$ cat src/rtl/image_writer.sv
// Streams RGB pixels into a byte-addressed frame buffer in bottom-up row order.
// Each pixel is written as B, G, R; every row is zero-padded to a 4-byte multiple.
module image_writer #(
    parameter int WIDTH  = 3,
    parameter int HEIGHT = 2,
    parameter int HDR    = 54,
    parameter int AW     = 16
) (
    input  logic          clka,
    input  logic          reset,
    input  logic          start,
    input  logic [7:0]    Rin,
    input  logic [7:0]    Gin,
    input  logic [7:0]    Bin,
    input  logic          OKin,
    output logic          ready,
    output logic          mem_we,
    output logic [AW-1:0] mem_addr,
    output logic [7:0]    mem_wdata,
    output logic          busy,
    output logic          done,
    output logic          ovf
);

    localparam int ROW_RAW    = 3 * WIDTH;
    localparam int PAD_BYTES  = (4 - (ROW_RAW % 4)) % 4;
    localparam int ROW_BYTES  = ROW_RAW + PAD_BYTES;
    localparam int PAD_LAST_I = (PAD_BYTES > 0) ? PAD_BYTES - 1 : 0;

    localparam logic [AW-1:0] PTR0     = AW'(HDR + (HEIGHT - 1) * ROW_BYTES);
    localparam logic [AW-1:0] ROW_STEP = AW'(ROW_BYTES);
    localparam logic [AW-1:0] ONE      = AW'(1);
    localparam logic [9:0]    COL_LAST = 10'(WIDTH - 1);
    localparam logic [9:0]    ROW_LAST = 10'(HEIGHT - 1);
    localparam logic [1:0]    PAD_LAST = 2'(PAD_LAST_I);

    typedef enum logic [2:0] {
        S_IDLE     = 3'd0,
        S_WAIT_PIX = 3'd1,
        S_WR_B     = 3'd2,
        S_WR_G     = 3'd3,
        S_WR_R     = 3'd4,
        S_PAD      = 3'd5,
        S_DONE     = 3'd6
    } state_t;

    state_t        state;
    logic [9:0]    row;
    logic [9:0]    col;
    logic [1:0]    pad_cnt;
    logic [AW-1:0] ptr;
    logic [AW-1:0] row_base;
    logic [7:0]    r_lat;
    logic [7:0]    g_lat;
    logic [7:0]    b_lat;

    // Frame FSM; outputs are registered with the value the entered state decodes to.
    // ptr always holds the next byte address, and row_base the start of the current row.
    always_ff @(negedge clka or posedge reset) begin
        if (reset) begin
            state     <= S_IDLE;
            row       <= 10'd0;
            col       <= 10'd0;
            pad_cnt   <= 2'd0;
            ptr       <= '0;
            row_base  <= '0;
            r_lat     <= 8'd0;
            g_lat     <= 8'd0;
            b_lat     <= 8'd0;
            ready     <= 1'b0;
            mem_we    <= 1'b0;
            mem_addr  <= '0;
            mem_wdata <= 8'd0;
            busy      <= 1'b0;
            done      <= 1'b0;
            ovf       <= 1'b0;
        end else begin
            if (OKin && (state == S_WR_B || state == S_WR_G ||
                         state == S_WR_R || state == S_PAD))
                ovf <= 1'b1;
            case (state)
                S_IDLE: begin
                    done   <= 1'b0;
                    mem_we <= 1'b0;
                    if (start) begin
                        state    <= S_WAIT_PIX;
                        ready    <= 1'b1;
                        busy     <= 1'b1;
                        row      <= 10'd0;
                        col      <= 10'd0;
                        ptr      <= PTR0;
                        row_base <= PTR0;
                        ovf      <= 1'b0;
                    end else begin
                        ready <= 1'b0;
                        busy  <= 1'b0;
                    end
                end
                S_WAIT_PIX: begin
                    if (OKin) begin
                        r_lat     <= Rin;
                        g_lat     <= Gin;
                        b_lat     <= Bin;
                        state     <= S_WR_B;
                        ready     <= 1'b0;
                        mem_we    <= 1'b1;
                        mem_addr  <= ptr;
                        mem_wdata <= Bin;
                        ptr       <= ptr + ONE;
                    end else begin
                        ready  <= 1'b1;
                        mem_we <= 1'b0;
                    end
                end
                S_WR_B: begin
                    state     <= S_WR_G;
                    mem_we    <= 1'b1;
                    mem_addr  <= ptr;
                    mem_wdata <= g_lat;
                    ptr       <= ptr + ONE;
                end
                S_WR_G: begin
                    state     <= S_WR_R;
                    mem_we    <= 1'b1;
                    mem_addr  <= ptr;
                    mem_wdata <= r_lat;
                    ptr       <= ptr + ONE;
                end
                S_WR_R: begin
                    if (col != COL_LAST) begin
                        col    <= col + 10'd1;
                        state  <= S_WAIT_PIX;
                        ready  <= 1'b1;
                        mem_we <= 1'b0;
                    end else if (PAD_BYTES > 0) begin
                        state     <= S_PAD;
                        pad_cnt   <= 2'd0;
                        mem_we    <= 1'b1;
                        mem_addr  <= ptr;
                        mem_wdata <= 8'd0;
                        ptr       <= ptr + ONE;
                    end else if (row != ROW_LAST) begin
                        row      <= row + 10'd1;
                        col      <= 10'd0;
                        row_base <= row_base - ROW_STEP;
                        ptr      <= row_base - ROW_STEP;
                        state    <= S_WAIT_PIX;
                        ready    <= 1'b1;
                        mem_we   <= 1'b0;
                    end else begin
                        state  <= S_DONE;
                        done   <= 1'b1;
                        mem_we <= 1'b0;
                    end
                end
                S_PAD: begin
                    if (pad_cnt != PAD_LAST) begin
                        pad_cnt   <= pad_cnt + 2'd1;
                        mem_we    <= 1'b1;
                        mem_addr  <= ptr;
                        mem_wdata <= 8'd0;
                        ptr       <= ptr + ONE;
                    end else if (row != ROW_LAST) begin
                        row      <= row + 10'd1;
                        col      <= 10'd0;
                        row_base <= row_base - ROW_STEP;
                        ptr      <= row_base - ROW_STEP;
                        state    <= S_WAIT_PIX;
                        ready    <= 1'b1;
                        mem_we   <= 1'b0;
                    end else begin
                        state  <= S_DONE;
                        done   <= 1'b1;
                        mem_we <= 1'b0;
                    end
                end
                S_DONE: begin
                    state  <= S_IDLE;
                    done   <= 1'b0;
                    busy   <= 1'b0;
                    ready  <= 1'b0;
                    mem_we <= 1'b0;
                end
                default: begin
                    state  <= S_IDLE;
                    ready  <= 1'b0;
                    busy   <= 1'b0;
                    done   <= 1'b0;
                    mem_we <= 1'b0;
                end
            endcase
        end
    end

endmodule

$ cat config.mk
export PLATFORM = asap7
export DESIGN_NAME = image_writer
export DESIGN_NICKNAME = d
export VERILOG_FILES = /design/src/rtl/image_writer.sv
export SDC_FILE = /design/constraint.sdc
export NUM_CORES = 1
export LEC_CHECK = 0
export ABC_AREA = 1
export BUFFER_PORTS_ARGS = -buffer_cell BUFx4_ASAP7_75t_R
export CELL_PAD_IN_SITES_DETAIL_PLACEMENT = 1
export CELL_PAD_IN_SITES_GLOBAL_PLACEMENT = 1
export CORE_ASPECT_RATIO = 0.7
export CORE_UTILIZATION = 34
export CORNER = BC
export DETAILED_ROUTE_END_ITERATION = 6
export PLACE_DENSITY = 0.59
export SYNTH_ARGS = -nofsm -noshare
export SYNTH_HDL_FRONTEND = slang
export SYNTH_SLANG_ARGS = --single-unit
$ cat constraint.sdc
# times in ps, capacitances in fF
create_clock -name clka -period 230 [get_ports clka]
set_input_delay 11.5 -clock clka [delete_from_list [all_inputs] [get_ports clka]]
set_output_delay 11.5 -clock clka [all_outputs]
set_load 5 [all_outputs]
$ cat asap7_excerpts/config.mk
# Some lines of asap7/config.mk
# The design's config.mk overrides what is set with ?=.
export DONT_USE_CELLS          = *x1p*_ASAP7* *xp*_ASAP7*
export DONT_USE_CELLS          += SDF* ICG*
export PLACE_DENSITY ?= 0.60
export MIN_ROUTING_LAYER       ?= M2
export MIN_CLK_ROUTING_LAYER   ?= M4
export MAX_ROUTING_LAYER       ?= M7
$ cat asap7_excerpts/tech.lef
# Some lines of asap7/lef/asap7_tech_1x_201209.lef
LAYER M2
  TYPE ROUTING ;
  DIRECTION HORIZONTAL ;
  WIDTH 0.018 ;
  PITCH 0.045 0.036 ;
END M2
LAYER M3
  TYPE ROUTING ;
  DIRECTION VERTICAL ;
  PITCH 0.036 ;
  WIDTH 0.018 ;
END M3
LAYER M4
  TYPE ROUTING ;
  DIRECTION HORIZONTAL ;
  PITCH 0.048 ;
  WIDTH 0.024 ;
END M4
LAYER M5
  TYPE ROUTING ;
  DIRECTION VERTICAL ;
  PITCH 0.048 ;
  WIDTH 0.024 ;
END M5
LAYER M6
  TYPE ROUTING ;
  DIRECTION HORIZONTAL ;
  PITCH 0.064 ;
  WIDTH 0.032 ;
END M6
LAYER M7
  TYPE ROUTING ;
  DIRECTION VERTICAL ;
  PITCH 0.064 ;
  WIDTH 0.032 ;
  TYPE ROUTING ;
  DIRECTION VERTICAL ;
END M7
# Some lines of asap7/lef/asap7sc7p5t_28_R_1x_220121a.lef
SITE asap7sc7p5t
  CLASS CORE ;
  SIZE 0.054 BY 0.270 ;
END asap7sc7p5t
$ cat asap7_excerpts/setRC.tcl
# Some lines of asap7/setRC.tcl
# kohm/um and fF/um, for estimates until the routed wires are extracted.
set_layer_rc -layer M2 -resistance 4.62311E-02 -capacitance 1.84542E-01
set_layer_rc -layer M3 -resistance 3.63251E-02 -capacitance 1.53955E-01
set_layer_rc -layer M4 -resistance 2.03083E-02 -capacitance 1.89434E-01
set_layer_rc -layer M5 -resistance 1.93005E-02 -capacitance 1.71593E-01
set_layer_rc -layer M6 -resistance 1.18619E-02 -capacitance 1.76146E-01
set_layer_rc -layer M7 -resistance 1.25311E-02 -capacitance 1.47030E-01
set_wire_rc -signal -resistance 3.23151E-02 -capacitance 1.73323E-01
set_wire_rc -clock -resistance 5.13971E-02 -capacitance 1.44549E-01
$ cat asap7_excerpts/cells.lib
/* Parts of the Liberty data used for synthesis and timing (excerpt, values as in the source).
   Cells: for some kinds of gate, the type with the most total area after synthesis (run 1). Units
   and nominal conditions, the same in each file, are given once. Other cells, attributes and tables
   are omitted. */
/* asap7/lib/NLDM/asap7sc7p5t_INVBUF_RVT_FF_nldm_220122.lib.gz */
library (asap7sc7p5t_INVBUF_RVT_FF_nldm_211120) {
  delay_model : table_lookup;
  capacitive_load_unit (1,ff);
  leakage_power_unit : "1pW";
  time_unit : "1ps";
  voltage_unit : "1V";
  nom_temperature : 0;
  nom_voltage : 0.77;
  operating_conditions (PVT_0P77V_0C) {
    process : 1;
    temperature : 0;
    voltage : 0.77;
  }
  cell (INVx1_ASAP7_75t_R) {
    area : 0.04374;
    leakage_power () {
      value : 32.6162;
    }
    pin (Y) {
      direction : output;
      function : "!A";
    }
    pin (A) {
      direction : input;
      capacitance : 0.683716;
    }
  }
}
/* asap7/lib/NLDM/asap7sc7p5t_SIMPLE_RVT_FF_nldm_211120.lib.gz */
library (asap7sc7p5t_SIMPLE_RVT_FF_nldm_250407) {
  cell (NAND2x1_ASAP7_75t_R) {
    area : 0.08748;
    cell_leakage_power : 73.0228;
    leakage_power () {
      value : 73.0228;
    }
    pin (Y) {
      direction : output;
      function : "(!A) + (!B)";
    }
    pin (A) {
      direction : input;
      capacitance : 1.07898;
    }
    pin (B) {
      direction : input;
      capacitance : 1.08055;
    }
  }
  cell (NOR2x1_ASAP7_75t_R) {
    area : 0.08748;
    cell_leakage_power : 45.8729;
    leakage_power () {
      value : 45.8729;
    }
    pin (Y) {
      direction : output;
      function : "(!A * !B)";
    }
    pin (A) {
      direction : input;
      capacitance : 1.08944;
    }
    pin (B) {
      direction : input;
      capacitance : 1.10419;
    }
  }
}
/* asap7/lib/NLDM/asap7sc7p5t_SEQ_RVT_FF_nldm_220123.lib */
library (asap7sc7p5t_SEQ_RVT_FF_nldm_220123) {
  cell (DFFASRHQNx1_ASAP7_75t_R) {
    area : 0.37908;
    leakage_power () {
      value : 190.671;
    }
    pin (QN) {
      direction : output;
      function : "IQN";
    }
    pin (CLK) {
      direction : input;
      capacitance : 0.503152;
    }
    pin (D) {
      direction : input;
      capacitance : 0.623429;
    }
    pin (RESETN) {
      direction : input;
      capacitance : 0.802909;
    }
    pin (SETN) {
      direction : input;
      capacitance : 1.16446;
    }
    ff (IQN,IQNN) {
      clear : "!SETN";
      clocked_on : "CLK";
      next_state : "!D";
      preset : "!RESETN";
    }
  }
}
* Word level (Yosys, flattened, before mapping) *
Cells that the tools add are included.
W data, S select, Z words.

storage, ports and cells
  input port bits = 28
  word-level logic and storage cells = 113
  register bits after elaboration = 102
  output and inout port bits = 29

operators by class
  add/subtract/negate cells = 5
  bitwise logic cells = 2
  muxes and demuxes = 50
  reduce and logical (&&, ||, !) cells = 24
  equal/unequal tests = 17

operators by type and width
  cell                     number
  $mux W16                 9
  $pmux W16 S5             1
  $pmux W16 S4             1
  $mux W10                 6
  $pmux W8 S5              1
  $pmux W16 S2             1
  $pmux W10 S3             1
  $mux W8                  3
  $add A10 B1 Y10 const B  2
  $pmux W10 S2             1
  $pmux W3 S6              1
  $add A16 B1 Y16 const B  1
  $reduce_and A4 Y1        4
  $sub A16 B4 Y16 const B  1
  $mux W3                  5
  $mux W1                  13
  $ne A2 B2 Y1 const B     6
  $ne A10 B1 Y1 const B    1
  $ne A10 B2 Y1 const B    1
  $reduce_and A5 Y1        2
  $reduce_bool A5 Y1       2
  $reduce_and A3 Y1        3
  $eq A3 B2 Y1 const B     2
  $eq A3 B3 Y1 const B     2
  other kinds (20)         28

* Logic depth before layout (Yosys ltp) *
Gate-level depths: netlist (run 1).

  depth in word-level cells = 8
  depth in mapped cells = 11
  mapped depth without buffers = 11

* The excerpt's cells in the synthesized netlist (run 1) *
cells by type
  cell              number  area of all instances (µm²)
  DFFASRHQNx1       101     38.287
  NAND2x1           87      7.611
  NOR2x1            76      6.648
  INVx1             102     4.461
  other types (31)  261     29.991
  total             627     86.999

==> results.txt, run 1 <==
Final wirelength: 1951 um
Leak pwr: 62.93 nW
Worst VDD drop: 10,360 uV
Detail Placement HPWL: 1396 um
Vias in the first global route: 6,748
Max Slew Vio Count: 0
Die Width: 21.12 um
Hold Path Class: flop to flop
I/O pin count: 57
DIE HEIGHT: 15.38 um
Hold_buf cts: 0
M4 routed WL: 136 um
Sw Pwr: 0.002096 W
Vias post-DR: 6,735
Gate power share: 60.8%
Crit Path Max Fanout: 2
Post-Synthesis Cell Area: 87.00 um^2
Clk sinks: 101
Critical path's slowest cell: DFFASRHQNx1
Slew of the pin with the lowest slew margin: 114.2 ps
Asr flop ratio synth: 100.0%
Flop pwr share: 23.7%
Normalized max-slew margin: 64.30%
Ratio of cells with drive above 1 in the final layout: 27.46%
Syn Area/Cell: 0.1388 um^2
Power per standard cell area: 40,750 nW/um^2
GR Util All Layers: 7.534%
Detailed Route Iter0 Violations: 87
Final setup margin: -30.68 ps
Drt pass-1 iters: 2
Top FF cell, synth: DFFASRHQNx1
WL M2: 839 um
Design area: 117.4 um^2
Total CTS buffers: 9
Status: complete, but fails checks
Hold Slack: 38.53 ps
#FFs+latches synth: 101
Via-per-instance ratio: 6.207
Area contributors post-synth: DFFASRHQNx1 44%, NAND2x1 8.7%, NOR2x1 7.6%, INVx1 5.1%, XOR2x2 4.8%
Seq/Total Area, Yosys: 44.01%
CTS root buf: BUFx4
CTS tree: built
H-tree lvl count: 3
# DRC: 0
CP Launch Type: flop
Warnings, synthesis: 1
Endpoints failing hold: 0
Post-DP Area: 103.7 um^2
ANT nets after route: 0
Initial Utilization: 34.50%
Clock skew: 6.838 ps
Synth Instances: 627
Switching Share: 43.83%
Port-buffer cells: 56
Internal Power: 0.002687 W
Setup TNS: -785.6 ps
M3 wire length: 896 um
Worst-Skew Late Latency: 63 ps
Avg WL per Cell: 1.798 um
P&R area growth vs syn: 34.93%
Nature of the critical path endpoint: output port
RD Place Congestion: 0.5467
Clock share of power: 15.6%
Max Cap Violations: 0
CTS clk-pin slew, worst paths: 10 ps
Row cnt: 49
GRT Residual Overflow: 0
Placed Instances: 914
First-pass GRT wire length: 3138 um
Post-layout net count: 1,010
Largest net degree at the start of global routing: 53
Crit path DAT: 249 ps
Area share of the largest cell type after synthesis: 44.01%
Deepest clock path buffer count: 2
Crit path required time: 219 ps
Core Util, Final: 46.55%
Core box area: 252.2 um^2
Total die area: 324.9 um^2
CP cell instances: INVx1 -> BUFx6f
CP peak stage delay: 42 ps
Final setup violation count: 29
Crit path kind: flop to output port
Top Layer Used: M5
Failing checks: negative setup slack
Finished Layout Cells: 1,085
Antenna cells: 0
Synth area leader: DFFASRHQNx1
RSZ-0062 raised after global routing: true
Synth unique cells: 35
what timing repair did:
| action | 4_1_cts | 5_1_grt |
|---|---|---|
| setup buffers | 30 | 25 |
| pin swaps | 4 | 6 |
| cloned | 0 | 0 |
| gates resized for setup | 61 | 13 |
| setup endpoints to repair | 39 | 78 |
worst max-delay path: cells and delay by family (launching register included):
kind	cells	cell delay, ps
flip-flops	1	42
buffers and inverters	2	30
cells in the final DEF (no fill, tap or decap), types with 2 or more instances in the layout:
cell / count
NOR2x2: 3
BUFx3: 94
AO22x1: 17
AOI22x1: 7
OAI21x1: 30
BUFx12f: 3
BUFx4: 36
NAND2x2: 5
OAI22x1: 8
XOR2x2: 26
BUFx6f: 41
OR2x2: 3
NOR3x1: 6
INVx3: 3
AOI21x1: 17
OR4x1: 2
TIEHIx1: 101
INVx2: 14
AND4x1: 4
NAND2x1: 84
OA21x2: 22
AND2x2: 11
AO21x1: 35
NOR2x1: 75
BUFx12: 2
AO32x1: 3
AND3x1: 17
INVx1: 192
NAND3x1: 7
DFFASRHQNx1: 101
AO221x1: 7
OR3x1: 2
layout make-up:
class / count / area, um^2
Fill cell: 1735 / 134.8
Multi-Input combinational cell: 397 / 42.40
Sequential cell: 101 / 38.29
Timing Repair Buffer: 165 / 17.74
Inverter: 106 / 4.957
Clock inverter: 105 / 4.899
Tie cell: 101 / 4.418
Tap cell: 98 / 2.858
Clock buffer: 12 / 1.823
synth_stat cells (5+ instances only):
master	count
AO22x1	17
INVx1	102
AOI22x1	7
NOR2x1	76
AO221x1	7
AO21x1	35
BUFx3	5
OAI21x1	30
OAI22x1	8
DFFASRHQNx1	101
AND3x1	18
BUFx2	12
NAND3x1	8
XOR2x2	26
OA21x2	22
NAND2x1	87
AOI21x1	17
AND2x2	11
NOR3x1	6
through the flow:
stage	power, W	setup WS, ps
4_1_cts	0.004562	-35.30
5_1_grt	0.005003	-39.90
6_report	0.004783	-30.68
3_5_place_dp	0.003714	-38.58
2_1_floorplan	0.003180	-31.75
3_3_place_gp	0.003686	-37.83
per-layer routing:
metal | GRT usage, % | up-vias
M1 | - | 2611
M7 | 0 | -
M2 | 17.08 | 3708
M5 | 3.056 | 0
M4 | 2.996 | 116
M3 | 13.95 | 300
M6 | 0 | 0
registers in the layout, indices dropped and copies added (netlist names):
| name | cells |
|---|---|
| col | 10 |
| busy | 1 |
| g_lat | 8 |
| mem_we | 1 |
| pad_cnt | 2 |
| ptr | 16 |
| state | 3 |
| mem_wdata | 8 |
| done | 1 |
| row_base | 15 |
| ready | 1 |
| r_lat | 8 |
| ovf | 1 |
| mem_addr | 16 |
| row | 10 |
kinds of logic (layout without fill, tap and decap cells):
logic type | after synthesis | after routing | share of synthesized area [%]
other | 1 | 101 | 0.05028
xor gates and xnor gates | 27 | 27 | 4.977
and+or+nand+nor | 222 | 222 | 23.93
DFF | 101 | 101 | 44.01
AOI/OAI and AO/OA | 148 | 148 | 19.39
buffers and inverters | 128 | 388 | 7.642
final timing paths:
check	start	end	slack, ps	depth (start not counted)
worst max-delay path	mem_wdata[4]$_DFFE_NP0P_	mem_wdata[4]	-31	2
worst min-delay path	row_base[1]$_DFFE_NP0P_	row_base[1]$_DFFE_NP0P_	39	1
worst max register to register	state[1]$_DFFE_NP0P_	ptr[13]$_DFFE_NP0P_	5	11
worst min register to register	row_base[1]$_DFFE_NP0P_	row_base[1]$_DFFE_NP0P_	39	1
max in group asynchronous	reset	ptr[15]$_DFFE_NP0P_	101	3
min in group asynchronous	reset	mem_wdata[6]$_DFFE_NP0P_	85	3
power groups by stage:
stage | combinational [W] | sequential (W) | clock [W]
6_report | 0.00291 | 0.00113 | 0.000745
5_1_grt | 0.00304 | 0.00115 | 0.000815
4_1_cts | 0.00268 | 0.00113 | 0.000753
3_5_place_dp | 0.00243 | 0.00115 | 0.000132
3_3_place_gp | 0.00240 | 0.00115 | 0.000132
2_1_floorplan | 0.00192 | 0.00113 | 0.000132
No activity file was read; power rests on OpenSTA's default activity.
==> run 2, diff against run 1 <==
==> constraint.sdc (replaced) <==
# times in ps, capacitances in fF
create_clock -name clka -period 230 [get_ports clka]
set_input_delay 0 -clock clka [delete_from_list [all_inputs] [get_ports clka]]
set_output_delay 0 -clock clka [all_outputs]
set_load 5 [all_outputs]
==> run 2 against run 1 <==
Compared with the run above:
- the run still ends with negative setup slack unresolved
- global-route usage is essentially flat
- power shrank 3.2%
- sequential power barely moved
- hold slack got worse by 0.38 ps
- non-clock buffer count shrank 9
- core utilization is 0.51 points lower
- setup slack better by 10 ps
- clock-buffer cell count down 1
- clock skew decreased by 0.25 ps
- critical path type unchanged
==> results.txt, run 2 (synthesis results as in run 1) <==
Sw Pwr: 0.002077 W (was 0.002096 W)
Normalized max-slew margin: 74.17% (was 64.30%)
Most frequent cells in the layout: 194 x INVx1, 101 x DFFASRHQNx1, 101 x TIEHIx1 (was 192 x INVx1, 101 x DFFASRHQNx1, 101 x TIEHIx1)
Critical path's slowest cell: DFFASRHQNx1 (unchanged)
Largest net degree at the start of global routing: 26 (was 53)
Total CTS buffers: 9 (unchanged)
Worst-Skew Late Latency: 63 ps (about the same)
Reg2reg setup slack: 7 ps (was 5 ps)
Largest registers: mem_addr x16, ptr x16, row_base x15 (unchanged)
FF-to-FF path depth: 9 (was 11)
Worst VDD drop: 9517 uV (was 10,360 uV)
Crit path kind: flop to output port (unchanged)
ANT nets after route: 0 (unchanged)
Max Cap Violations: 0 (unchanged)
Status: complete, but fails checks (unchanged)
Ratio of cells with drive above 1 in the final layout: 26.20% (was 27.46%)
Nature of the critical path endpoint: output port (unchanged)
Flop pwr share: 24.4% (was 23.7%)
Antenna cells: 0 (unchanged)
Setup TNS: -468.7 ps (was -785.6 ps)
I/O pin count: 57 (unchanged)
Port-buffer cells: 56 (unchanged)
Filler Cells Inserted: 1,727 (was 1,735)
CTS clk-pin slew, worst paths: 10 ps (about the same)
DIE HEIGHT: 15.38 um (unchanged)
Final setup violation count: 29 (unchanged)
Max Slew Vio Count: 0 (unchanged)
Failing checks: negative setup slack (unchanged)
CP Launch Type: flop (unchanged)
RD Place Congestion: 0.5434 (was 0.5467)
Crit path DAT: 250 ps (was 249 ps)
Total die area: 324.9 um^2 (unchanged)
Die Width: 21.12 um (unchanged)
Hold Path Class: flop to flop (unchanged)
Initial Utilization: 34.50% (unchanged)
CP cell instances: INVx1 -> BUFx6f (unchanged)
Gate power share: 59.8% (was 60.8%)
Via-per-instance ratio: 6.130 (was 6.207)
GRT Residual Overflow: 0 (unchanged)
Hold Slack: 38.15 ps (was 38.53 ps)
Clock share of power: 15.9% (was 15.6%)
Detailed Route Iter0 Violations: 103 (was 87)
P&R area growth vs syn: 33.43% (was 34.93%)
Leak pwr: 61.56 nW (was 62.93 nW)
Clk sinks: 101 (unchanged)
Switching Share: 44.85% (was 43.83%)
Deepest clock path buffer count: 2 (unchanged)
GR Util All Layers: 7.569% (was 7.534%)
CP peak stage delay: 42 ps (about the same)
Endpoints failing hold: 0 (unchanged)
Clock skew: 6.584 ps (was 6.838 ps)
Drt pass-1 iters: 4 (was 2)
Crit path required time: 230 ps (was 219 ps)
Final setup margin: -20.25 ps (was -30.68 ps)
Core box area: 252.2 um^2 (unchanged)
Slew of the pin with the lowest slew margin: 82.67 ps (was 114.2 ps)
CTS tree: built (unchanged)
H-tree lvl count: 3 (unchanged)
Finished Layout Cells: 1,075 (was 1,085)
Commonest non-fill, non-tap cell in the layout: INVx1 (unchanged)
RSZ-0062 raised after global routing: true (unchanged)
Vias post-DR: 6,590 (was 6,735)
Placed Instances: 919 (was 914)
First-pass GRT wire length: 3140 um (was 3138 um)
Avg WL per Cell: 1.804 um (was 1.798 um)
Vias in the first global route: 6,725 (was 6,748)
Power per standard cell area: 39,900 nW/um^2 (was 40,750 nW/um^2)
Detail Placement HPWL: 1452 um (was 1396 um)
Final wirelength: 1939 um (was 1951 um)
Row cnt: 49 (unchanged)
Internal Power: 0.002554 W (was 0.002687 W)
CTS root buf: BUFx4 (unchanged)
Hold Path Stages: 1 (unchanged)
# DRC: 0 (unchanged)
Core Util, Final: 46.03% (was 46.55%)
Hold_buf cts: 0 (unchanged)
Crit Path Max Fanout: 2 (unchanged)
Post-layout net count: 1,001 (was 1,010)
[run 2: cell count changes in the layout (fill, tap and decap cells not counted), sizes merged]
cell	previous run	this run
CKINVDC	1	2
BUF	177	167
INV	210	209
[run 2: final timing paths]
kind                                           from                        to
setup / recovery           mem_addr[12]$_DFFE_NP0P_              mem_addr[12]
min in group asynchronous                     reset       ptr[12]$_DFFE_NP0P_
max in group asynchronous                     reset      r_lat[1]$_DFFE_NP0P_
hold reg to reg             row_base[1]$_DFFE_NP0P_   row_base[1]$_DFFE_NP0P_
setup reg to reg               state[0]$_DFFE_NP0P_  mem_addr[15]$_DFFE_NP0P_
hold / removal              row_base[1]$_DFFE_NP0P_   row_base[1]$_DFFE_NP0P_
[run 2: per-stage QoR]
stage	setup WS, ps	power [W]	cell area, um^2
3_3_place_gp	-26.16	0.003696	104.1
6_report	-20.25	0.004632	116.1
5_1_grt	-26.79	0.004845	116.1
3_5_place_dp	-28.42	0.003725	104.1
2_1_floorplan	-20.25	0.003180	92.03
4_1_cts	-25.13	0.004551	114.6
[run 2: area by class of cell]
cell class              instances  area (um^2)  share of cell area [%]
clock buffers                  11        1.589                   1.369
clock inverters               105        5.263                   4.534
inverters                     106        4.913                   4.233
multi-input cells             397        42.22                   36.37
flip-flops and latches        101        38.29                   32.98
well taps                      98        2.858                   2.462
tie cells                     101        4.418                   3.806
repair buffers                156        16.53                   14.24
[run 2: power by group through the flow]
| stage | combinational, W | clock (W) | sequential (W) |
|---|---|---|---|
| floorplan | 0.00192 | 0.000132 | 0.00113 |
| global placement | 0.00242 | 0.000132 | 0.00115 |
| detailed placement | 0.00244 | 0.000132 | 0.00115 |
| CTS | 0.00268 | 0.000746 | 0.00113 |
| global route | 0.00290 | 0.000804 | 0.00115 |
| finish | 0.00277 | 0.000736 | 0.00113 |
[run 2: repair_timing]
action | CTS | global route
pin swaps | 0 | 3
gates resized for setup | 60 | 8
setup buffers | 27 | 13
endpoints found under the setup margin | 34 | 56
cloned | 0 | 1
[run 2: critical path, delay by kind of cell (launching register included)]
kind	cells	cell delay, ps
flip-flops	1	42
buffers and inverters	2	28
[run 2: layer usage]
metal / wire length [um] / GRT usage, % / vias to the layer above
M7: 0 / 0 / -
M6: 3 / 0 / 0
M5: 73 / 2.928 / 3
M4: 140 / 3.091 / 104
M3: 891 / 14.13 / 271
M2: 830 / 17.05 / 3620
M1: - / - / 2592
==> run 3, diff against run 2 <==
CORE_MARGIN = 1.2   (was not set)
==> run 3 against run 2 <==
Compared with the run above:
- flip-flop and latch count stayed put
- global-route usage shrank 0.33 points
- clock skew shrank 0.25 ps
- clock power fell by 4.1%
- die area increased by 4.5%
- sequential power about the same
- the run still ends with negative setup slack unresolved
- non-clock buffer count fell by 6
- clock-buffer cell count decreased by 1
- cell count is 0.47% lower
- setup slack worse by 0.26 ps
==> results.txt, run 3 (synthesis results as in run 1) <==
R2r endpoint: mem_addr[15]$_DFFE_NP0P_ (unchanged)
Post-layout net count: 995 (was 1,001)
Final wirelength: 1968 um (was 1939 um)
# DRC: 0 (unchanged)
Total CTS buffers: 9 (unchanged)
Vias post-DR: 6,595 (was 6,590)
H-tree lvl count: 3 (unchanged)
RSZ-0062 raised after global routing: true (unchanged)
ANT nets after route: 0 (unchanged)
Normalized max-slew margin: 78.99% (was 74.17%)
GRT Residual Overflow: 0 (unchanged)
Critical Path Sink: mem_addr[11] (was mem_addr[12])
Port-buffer cells: 56 (unchanged)
Drt pass-1 iters: 4 (unchanged)
Vias in the first global route: 6,823 (was 6,725)
Clock skew: 6.337 ps (was 6.584 ps)
Critical register-to-register path startpoint: state[1]$_DFFE_NP0P_ (was state[0]$_DFFE_NP0P_)
Leak pwr: 60.62 nW (was 61.56 nW)
P&R area growth vs syn: 33.12% (was 33.43%)
Crit path from: mem_addr[11]$_DFFE_NP0P_ (was mem_addr[12]$_DFFE_NP0P_)
M4 routed WL: 152 um (was 140 um)
Endpoints failing hold: 0 (unchanged)
Crit path kind: flop to output port (unchanged)
Worst VDD drop: 9278 uV (was 9517 uV)
GR Util All Layers: 7.239% (was 7.569%)
Avg WL per Cell: 1.839 um (was 1.804 um)
DIE HEIGHT: 15.78 um (was 15.38 um)
Most frequent cells in the layout: 190 x INVx1, 101 x DFFASRHQNx1, 101 x TIEHIx1 (was 194 x INVx1, 101 x DFFASRHQNx1, 101 x TIEHIx1)
Total Power: 0.004581 W (was 0.004632 W)
Core box area: 252.2 um^2 (unchanged)
Hold Path Class: flop to flop (unchanged)
Status: complete, but fails checks (unchanged)
Max Slew Vio Count: 0 (unchanged)
WL M2: 833 um (was 830 um)
Final setup violation count: 29 (unchanged)
Top Layer Used: M5 (was M6)
Deepest clock path buffer count: 2 (unchanged)
Largest net degree at the start of global routing: 39 (was 26)
Initial Utilization: 34.50% (unchanged)
Failing checks: negative setup slack (unchanged)
Die Width: 21.52 um (was 21.12 um)
Slew of the pin with the lowest slew margin: 67.24 ps (was 82.67 ps)
Clk sinks: 101 (unchanged)
CTS root buf: BUFx4 (unchanged)
Max Cap Violations: 0 (unchanged)
Crit path required time: 230 ps (about the same)
Final setup margin: -20.51 ps (was -20.25 ps)
FF-to-FF path depth: 9 (unchanged)
Reg2reg setup slack: 10 ps (was 7 ps)
CTS clk-pin slew, worst paths: 10 ps (about the same)
Worst-Skew Late Latency: 64 ps (was 63 ps)
Commonest non-fill, non-tap cell in the layout: INVx1 (unchanged)
RD Place Congestion: 0.5544 (was 0.5434)
CTS tree: built (unchanged)
Pre-CTS WS: -24.60 ps (was -28.42 ps)
Detail Placement HPWL: 1442 um (was 1452 um)
Power per standard cell area: 39,560 nW/um^2 (was 39,900 nW/um^2)
Nature of the critical path endpoint: output port (unchanged)
M3 wire length: 907 um (was 891 um)
Detailed Route Iter0 Violations: 113 (was 103)
Antenna cells: 0 (unchanged)
First-pass GRT wire length: 3165 um (was 3140 um)
Total die area: 339.6 um^2 (was 324.9 um^2)
Via-per-instance ratio: 6.164 (was 6.130)
I/O pin count: 57 (unchanged)
Largest registers: mem_addr x16, ptr x16, row_base x15 (unchanged)
Crit Path Max Fanout: 2 (unchanged)
CP Launch Type: flop (unchanged)
Crit path DAT: 251 ps (was 250 ps)
Row cnt: 49 (unchanged)
Ratio of cells with drive above 1 in the final layout: 26.44% (was 26.20%)
==> run 3: area by class of cell <==
type	instances	area, um^2
flip-flops and latches	101	38.29
clock inverters	107	5.934
repair buffers	150	15.85
inverters	106	4.972
well taps	98	2.858
multi-input cells	397	42.34
fillers	1706	136.4
tie cells	101	4.418
clock buffers	10	1.152
==> run 3: worst max-delay path: stages, from the launching register on <==
cell	delay (ps)
DFFASRHQNx1	43
INVx1	13
BUFx6f	16
==> run 3: metrics by stage <==
step / std cells / utilization [%] / cell area (um^2) / TNS (ps) / hold WS (ps)
final: 1070 / 45.92 / 115.8 / -488.8 / 37.44
after global routing: 1070 / 45.92 / 115.8 / -730.7 / 39.04
after CTS: 1053 / 45.19 / 114.0 / -570.6 / 37.30
after detailed placement: 911 / 40.96 / 103.3 / -963.6 / 37.13
after global placement: 911 / 40.96 / 103.3 / -930.1 / 37.12
after floorplan: 727 / - / 92.03 / -479.9 / 35.15
==> run 3: what timing repair did <==
| action | in CTS | in global routing |
|---|---|---|
| pin swaps | 0 | 5 |
| gates resized for setup | 63 | 10 |
| cloned | 0 | 1 |
| endpoints found under the setup margin | 33 | 44 |
| setup buffers | 26 | 16 |
| hold buffers | 0 | 0 |
==> run 3: worst min path at each step <==
| stage | start | to | slack, ps | cells past startpoint |
|---|---|---|---|---|
| after CTS | row_base[1]$_DFFE_NP0P_ | row_base[1]$_DFFE_NP0P_ | 37 | 1 |
| after detailed placement | row_base[1]$_DFFE_NP0P_ | row_base[1]$_DFFE_NP0P_ | 37 | 1 |
| after global routing | row_base[1]$_DFFE_NP0P_ | row_base[1]$_DFFE_NP0P_ | 39 | 1 |
| after floorplan | row_base[1]$_DFFE_NP0P_ | row_base[1]$_DFFE_NP0P_ | 35 | 1 |
| final | row_base[1]$_DFFE_NP0P_ | row_base[1]$_DFFE_NP0P_ | 37 | 1 |
| after global placement | row_base[1]$_DFFE_NP0P_ | row_base[1]$_DFFE_NP0P_ | 37 | 1 |
==> run 3: where the power goes <==
group	internal (W)	total, W	switching, W
logic	0.00130	0.00274	0.00145
registers	0.000936	0.00113	0.000195
clock network	0.000250	0.000706	0.000456
==> run 3: metal layers <==
metal | track usage [%] | vias to the layer above
M7 | 0 | -
M4 | 3.065 | 102
M3 | 13.63 | 272
M5 | 2.851 | 0
M2 | 16.10 | 3640
M6 | 0 | 0
M1 | - | 2581
